==> config.mk <==
export PLATFORM = asap7
export DESIGN_NAME = demux_2bits_buf
export DESIGN_NICKNAME = d
export VERILOG_FILES = /design/src/rtl/demux_2bits_buf.sv
export SDC_FILE = /design/constraint.sdc
export NUM_CORES = 1
export LEC_CHECK = 0
export ABC_AREA = 1
export BUFFER_PORTS_ARGS = -buffer_cell BUFx3_ASAP7_75t_R
export CORE_MARGIN = 2.5
export CORE_UTILIZATION = 35
export CORNER = TC
export DETAILED_ROUTE_END_ITERATION = 10
export SYNTH_ARGS = -nofsm -noshare
export SYNTH_HDL_FRONTEND = slang
export SYNTH_SLANG_ARGS = --single-unit
==> constraint.sdc <==
# times in ps, capacitances in fF
create_clock -name clock -period 440 [get_ports clock]
set_clock_uncertainty 5 [all_clocks]
set_input_delay 88 -clock clock [delete_from_list [all_inputs] [get_ports clock]]
set_output_delay 88 -clock clock [all_outputs]
set_load 10 [all_outputs]
==> src/rtl/demux_2bits_buf.sv <==
// 1-to-4 buffered demultiplexer: one holding register plus valid/ready per channel.
// Optional per-channel accepted-transfer counters are enabled by defining DEMUX_CONT_EN.
module demux_2bits_buf #(
    parameter int LARGURA      = 8,
    parameter int CONT_LARGURA = 8
) (
    input  logic                    clock,
    input  logic                    reset,
    input  logic [1:0]              controle,
    input  logic [LARGURA-1:0]      entrada,
    input  logic                    valid_in,
    output logic                    ready_in,
    output logic [LARGURA-1:0]      saida1,
    output logic [LARGURA-1:0]      saida2,
    output logic [LARGURA-1:0]      saida3,
    output logic [LARGURA-1:0]      saida4,
    output logic [3:0]              valid_out,
`ifdef DEMUX_CONT_EN
    input  logic [3:0]              ready_out,
    output logic [CONT_LARGURA-1:0] cont1,
    output logic [CONT_LARGURA-1:0] cont2,
    output logic [CONT_LARGURA-1:0] cont3,
    output logic [CONT_LARGURA-1:0] cont4
`else
    input  logic [3:0]              ready_out
`endif
);

    logic [LARGURA-1:0] r_dados [4];
    logic [3:0]         r_valid;
    logic [3:0]         w_load;

    // A channel accepts when empty or when its consumer drains it this same cycle.
    assign ready_in = !r_valid[controle] | ready_out[controle];

    genvar gi;
    generate
        for (gi = 0; gi < 4; gi++) begin : g_canal
            assign w_load[gi] = valid_in & ready_in & (controle == 2'(gi));

            always_ff @(posedge clock) begin
                if (reset) begin
                    r_valid[gi] <= 1'b0;
                    r_dados[gi] <= '0;
                end else if (w_load[gi]) begin
                    r_valid[gi] <= 1'b1;
                    r_dados[gi] <= entrada;
                end else if (ready_out[gi]) begin
                    r_valid[gi] <= 1'b0;
                end
            end
        end
    endgenerate

    assign valid_out = r_valid;
    assign saida1    = r_dados[0];
    assign saida2    = r_dados[1];
    assign saida3    = r_dados[2];
    assign saida4    = r_dados[3];

`ifdef DEMUX_CONT_EN
    logic [CONT_LARGURA-1:0] r_cont [4];

    generate
        for (gi = 0; gi < 4; gi++) begin : g_cont
            // Wraps naturally at 2^CONT_LARGURA.
            always_ff @(posedge clock) begin
                if (reset)
                    r_cont[gi] <= '0;
                else if (w_load[gi])
                    r_cont[gi] <= r_cont[gi] + 1'b1;
            end
        end
    endgenerate

    assign cont1 = r_cont[0];
    assign cont2 = r_cont[1];
    assign cont3 = r_cont[2];
    assign cont4 = r_cont[3];
`endif

endmodule
Yosys cells after proc, flatten, opt, wreduce, memory -nomap -nowiden:

Memories as Yosys holds them, arrays and structs flattened.
Cells that the tools add are included.
W data, S select, Z words.

* bitwise logic cells: 10
* eq/ne operators: 3
* muxes and demuxes: 30
* reductions and logical operators: 6
* magnitude comparators: 1

Operator list (number)
* $mux W8: 4
* $mux W1: 24
* $reduce_bool A2 Y1: 4
* $and A1 B1 Y1: 5
* $or A1 B1 Y1: 5
* $bmux W1 S2: 2
* $eq A2 B2 Y1 const B: 2
* $lt A2 B3 Y1 const B: 1
* $eq A2 B1 Y1 const B: 1
* $logic_not A2 Y1: 1
* $logic_not A1 Y1: 1

* bits in writable memories: 32
* output and inout bits: 37
* input bits: 17
* register bits after elaboration: 4
* memories: 1
* logic and storage cells: 55

Memory list
* r_dados: words 4, width 8, rd ports 4, clocked after memory_dff 0, wr ports 4, RTL line 29 `logic [LARGURA-1:0] r_dados [4];`

Longest topological paths before layout:

Gate-level depths: netlist of run 1.

* word-level depth: 10
* gate-level depth with buffers: 9
* mapped depth without buffers: 9

Worst setup path after synthesis of run 1:

OpenSTA, ideal clock, no wires.

* path kind: reg2out
* start: register r_valid[3], in the netlist valid_out[3]
* end: output port ready_in
* slack: 124.9 ps
* arrival time: 222.1 ps
* stages on the path, launching flop included: 7
* buffers on the path: 0
* cells stage by stage: DFFHQNx1 INVx1 NAND2x1 INVx1 OAI21x1 NAND2x1 NAND2x1

* word-level cells in the longest chain between the ends: 4

RTL lines
* start, declared: RTL line 30 `logic [3:0] r_valid;`
* start signal, assigned by index: RTL line 43 `r_valid[gi] <= 1'b0;`
* start signal, assigned by index: RTL line 46 `r_valid[gi] <= 1'b1;`
* start signal, assigned by index: RTL line 49 `r_valid[gi] <= 1'b0;`
* $bmux W1 S2: RTL line 34 `assign ready_in = !r_valid[controle] | ready_out[controle];`
* $mux W1 (not written as such): RTL line 34
* $logic_not A1 Y1: RTL line 34
* $or A1 B1 Y1: RTL line 34
* end, declared: RTL line 12 `output logic ready_in,`

Every way passes these cells. The select of a mux whose other input is x is not followed.

Worst setup path in the final report of run 1:

* start: input port controle[0]
* end: output port ready_in

* word-level cells in the longest chain between the ends: 4

RTL lines
* start, declared: RTL line 9 `input logic [1:0] controle,`
* $bmux W1 S2: RTL line 34
* $mux W1 (not written as such): RTL line 34
* $logic_not A1 Y1: RTL line 34
* $or A1 B1 Y1 (*): RTL line 34

Mark *: on every way between the ends. The rest lies on a longest branch, timed or not. The select of a mux whose other input is x is not followed.

==> impl_metrics.toml, run 1 <==
[pwr]
powerDensity_nw_per_um2 = 5687
intPower_mw = 0.1346
pwr-share-clk = 0.253
vdd_drop_max_uv = 1562
power.leakage_nw = 31.55
p_switching_mw = 0.06851
pwr-share-seq = 0.503
combPwrFrac = 0.244
switching_share = 0.3372

[setup_path]
worstPathMaxFanout = 14
worst_setup_path_end_kind = "output pin"
critPathRequiredTime_ps = 347
critPathLaunchType = "primary input"
r2r_slack_ps = 165
rr_worst_depth = 8
crit_type = "primary input to output pin"
critical_path_arrival_ps = 246

[run]
maxCapViolations = 0

[sta]
grt_setup_unrepaired = "false"
finalCritPeriodShare = 0.7706
whs_ps = 55.99
final_hold_viol_count = 0
worstMarginPinSlew_ps = 96.82
finalSetupTns_ps = 0
fmax_ghz = 2.949
period_minus_slack_ps = 339.0
timing.slew.headroom = 0.6974
slew_viol_final = 0
setup_violations = 0

[cells_and_area]
fillers = 446
drive_above_1_share = 0.2612
final_nets = 307
syn_to_final_growth_pct = 20.33
diodes = 0

[yosys]
ys.flop_type = "DFFHQNx1"
ys_types = 16
synth_cells = 243
synth_top_area_frac = 0.3536
ys_async_sr_fraction = 0
synthesis.nets = 260
ys_seq_elements = 36
syn_area_sq_um = 29.69
synth_commonest_cells = "NAND2x1 (73), INVx1 (47), DFFHQNx1 (36), NAND3x1 (32), NOR2x1 (13)"
synth_most_common_cell = "NAND2x1"
syn_area_per_cell_sq_um = 0.1222
synth-seq-area-share = 0.3536
synth_warnings = 1
yosys.area.top_type = "DFFHQNx1"
synth_area_leaders = "DFFHQNx1 (35%), NAND2x1 (22%), NAND3x1 (17%)"

[drt]
drt.antenna.violating_nets = 0
drc_errors = 0
wirelength_microns = 624
drt-initial-drc-count = 21
routedWlPerCell_microns = 1.748
dr_total_vias = 1836
firstDrtPassIters = 2
routed_via_density = 5.143

[place]
place_congestion = 0.5106
io_buffers = 53
place_hpwl_microns = 487.3

[floorplan]
core_area_sq_um = 81.31
die_area_sq_um = 201.9
die_h_microns = 14.21
boundaryPins = 54
die_x_microns = 14.21
rows = 33
initial_core_util = 0.3651

[clocking]
cts_setup_buffers = 0
htreeDepth = 2
insertion_delay_ps = 51
root_buffer = "BUFx2"
cts.sinks = 36
cts.repair.resized = 0
holdBufCountCts = 0
clk_pin_slew_ps = 33
cts_buffers = 5
clockBufferDepth = 2
cts_tree = "done"

[min_path]
min_path_cells = 3
hold_path.class = "primary input to flop"

[global_route]
grt_start_max_net_pins = 24
gr-usage-all-layers = 0.03905
overflow = 0
first_global_vias = 1878
grt_first_pass_wirelength_microns = 976

[status]
status = "finished clean"
[through the flow]
step	power (mW)	setup WS (ps)	util	area (sq um)	instances
after floorplan	0.1462	124.9	-	29.68	243
after global placement	0.1567	99.86	0.4316	35.09	349
after detailed placement	0.1567	98.27	0.4316	35.09	349
after CTS	0.2051	100.9	0.4393	35.72	357
after global routing	0.2096	92.40	0.4393	35.72	357
final	0.2032	101.0	0.4393	35.72	357
[power groups by stage]
| stage | registers [mW] | clock network (mW) | logic (mW) |
|---|---|---|---|
| 3_3_place_gp | 0.106 | 0 | 0.0502 |
| 5_1_grt | 0.102 | 0.0553 | 0.0520 |
| 3_5_place_dp | 0.106 | 0 | 0.0502 |
| 4_1_cts | 0.102 | 0.0525 | 0.0504 |
| 6_report | 0.102 | 0.0514 | 0.0496 |
| 2_1_floorplan | 0.106 | 0 | 0.0398 |
[flip-flops by register name, indices dropped and copies added (netlist names)]
signal,flops
r_dados,32
valid_out,4
[layer usage]
layer | vias to the layer above | wire [microns] | global-route usage
M7 | - | 0 | 0
M6 | 0 | 0 | 0
M5 | 0 | 26 | 0.01155
M4 | 29 | 98 | 0.03539
M3 | 73 | 249 | 0.06644
M2 | 926 | 249 | 0.07996
M1 | 808 | - | -
[critical path, stage by stage]
cell,delay [ps]
BUFx3,29
INVx1,29
NAND2x1,14
AOI21x1,14
NOR2x1,19
NAND2x1,17
BUFx3,31
[cell families (layout without fill, tap and decap cells)]
kind of cell,count (synthesis),in the layout,synth area share
AO/OA/AOI/OAI,18,18,0.06876
buffers and inverters,64,112,0.1189
flip-flops,36,36,0.3536
AND/OR/NAND/NOR,125,125,0.4587
[final cells by class]
| type | count | area, sq um | share of cell area |
|---|---|---|---|
| multi-input cells | 143 | 15.66 | 0.4384 |
| inverters | 50 | 2.231 | 0.06245 |
| repair buffers | 54 | 4.782 | 0.1339 |
| well taps | 66 | 1.925 | 0.05388 |
| clock buffers | 8 | 0.6269 | 0.01755 |
| flip-flops and latches | 36 | 10.50 | 0.2939 |
[cells in the final DEF (no fill, tap or decap)]
cell type	netlist	routed
INVx2	3	3
BUFx4f	1	1
AND2x4	2	2
INVx1	47	47
OAI21x1	5	5
DFFHQNx1	36	36
NAND3x1	32	32
NOR2x2	4	4
BUFx6f	0	1
NOR2x1	13	13
NAND2x1	73	73
AOI21x1	9	9
AND2x2	1	1
OA21x2	4	4
BUFx3	3	53
BUFx2	9	7
[final timing paths]
path | from | to
setup / recovery | controle[0] | ready_in
hold / removal | entrada[4] | r_dados[0][4]
setup reg to reg | valid_out[0] | r_dados[3][6]
hold reg to reg | r_dados[3][2] | r_dados[3][2]
(Power assumes the default switching activity.)
==> run 2: changes to the inputs <==
Clock period 440 ps to 330 ps, I/O delays scaled along.
==> run 2 against run 1 <==
Final cell count grew 1.1%. Clock-buffer cell count shrank 1. Design area rose by 1.1%. Flip-flop and latch count unchanged. Register-to-register slack lost 110 ps. Largest cell class unchanged. Highest routed layer unchanged.
==> impl_metrics.toml, run 2 (synthesis results as in run 1) <==
[status]
status = "finished clean"

[pwr]
power.leakage_nw = 32.04
powerDensity_nw_per_um2 = 7759
power.total_mw = 0.2801
vdd_drop_max_uv = 2713

[global_route]
gr-usage-all-layers = 0.03963
grt_first_pass_wirelength_microns = 983
first_global_vias = 1949
use_m2 = 0.07903
busiest_layer = "M2"
gr-usage-m4 = 0.03479
overflow = 0
use_m3 = 0.06915
grt_start_max_net_pins = 19

[clocking]
cts.repair.resized = 0
cts_tree = "done"
root_buffer = "BUFx2"
clk_pin_slew_ps = 36
holdBufCountCts = 0
clockBufferDepth = 2
cts.sinks = 36
htreeDepth = 2
cts_buffers = 5
cts_setup_buffers = 0
insertion_delay_ps = 53

[drt]
drt.antenna.violating_nets = 0
routedWlPerCell_microns = 1.745
drc_errors = 0
routed_via_density = 5.299
drt-initial-drc-count = 58
dr_total_vias = 1913
firstDrtPassIters = 2
wirelength_microns = 630

[floorplan]
die_area_sq_um = 201.9
core_area_sq_um = 81.31
die_x_microns = 14.21
rows = 33
boundaryPins = 54
initial_core_util = 0.3651
die_h_microns = 14.21

[sta]
timing.slew.headroom = 0.7158
worst_slack_ps = 19.77
period_minus_slack_ps = 310.2
grt_setup_unrepaired = "false"
fmax_ghz = 3.223
finalSetupTns_ps = 0
setup_violations = 0
slew_viol_final = 0
worstMarginPinSlew_ps = 90.95
whs_ps = 32.13
final_hold_viol_count = 0
finalCritPeriodShare = 0.9401

[place]
place_congestion = 0.5071
io_buffers = 53
pre_cts_ws_ps = 13.82
place_hpwl_microns = 501
dp.cells = 353
placed_cell_area_sq_um = 35.39

[cells_and_area]
largest_register = "r_dados"
largest_reg_flops = 32
final_cell_mix = "NAND2x1 (73), BUFx3 (58), INVx1 (47)"
multi_input_area_sq_um = 15.66
postLayoutCellArea_sq_um = 36.10
diodes = 0
seqCellArea_sq_um = 10.50
stdcell_count = 361
drive_above_1_share = 0.2712
fin_util = 0.4440
syn_to_final_growth_pct = 21.61
final_nets = 311
fillers = 459
final_common_cell = "NAND2x1"

[run]
maxCapViolations = 0

[setup_path]
rr_worst_depth = 8
r2r_slack_ps = 53
crit_type = "flop to output pin"
cp-endpoint = "ready_in"
worst_setup_path_end_kind = "output pin"
critPathRequiredTime_ps = 259
r2r-end = "r_dados[0][3]"
critical_path_arrival_ps = 239
worstPathMaxFanout = 2
critPathLaunchType = "flop"
crit_start = "valid_out[3]"
timing.rr.start = "valid_out[0]"

[min_path]
hold_path.class = "primary input to flop"
==> run 2: worst min path at each step <==
stage                  start            end  cells after the start
5_1_grt           entrada[2]  r_dados[0][2]                      3
4_1_cts           entrada[3]  r_dados[2][3]                      3
3_5_place_dp   r_dados[2][1]  r_dados[2][1]                      3
2_1_floorplan   valid_out[3]   valid_out[3]                      2
3_3_place_gp   r_dados[0][6]  r_dados[0][6]                      3
6_report          entrada[7]  r_dados[1][7]                      3
==> run 2: worst max-delay path, cell delays in order (launching register included) <==
cell	delay, ps
DFFHQNx1	63
INVx1	16
NAND2x1	18
INVx1	13
OAI21x1	14
NAND2x1	15
NAND2x1	13
BUFx3	31
==> run 2: area by class of cell <==
| type | count | area share |
|---|---|---|
| inverter | 50 | 0.06179 |
| sequential | 36 | 0.2908 |
| tap | 66 | 0.05331 |
| multi-input combinational | 143 | 0.4338 |
| clock buffer | 7 | 0.01777 |
| clock inverter | 1 | 0.002019 |
| timing repair buffer | 58 | 0.1405 |
==> run 2: routing by layer <==
metal | vias to the layer above | wire length [microns] | part of all wire
M5 | 0 | 27 | 0.043
M6 | 0 | 0 | 0
M3 | 79 | 258 | 0.41
M4 | 28 | 97 | 0.15
M7 | - | 0 | 0
M2 | 990 | 246 | 0.39
M1 | 816 | - | -
==> run 2: power by group <==
group,internal [mW],total [mW],switching (mW)
Combinational,0.0190,0.0672,0.0482
Clock,0.0323,0.0768,0.0445
Sequential,0.135,0.136,0.00164
Total,0.186,0.280,0.0943
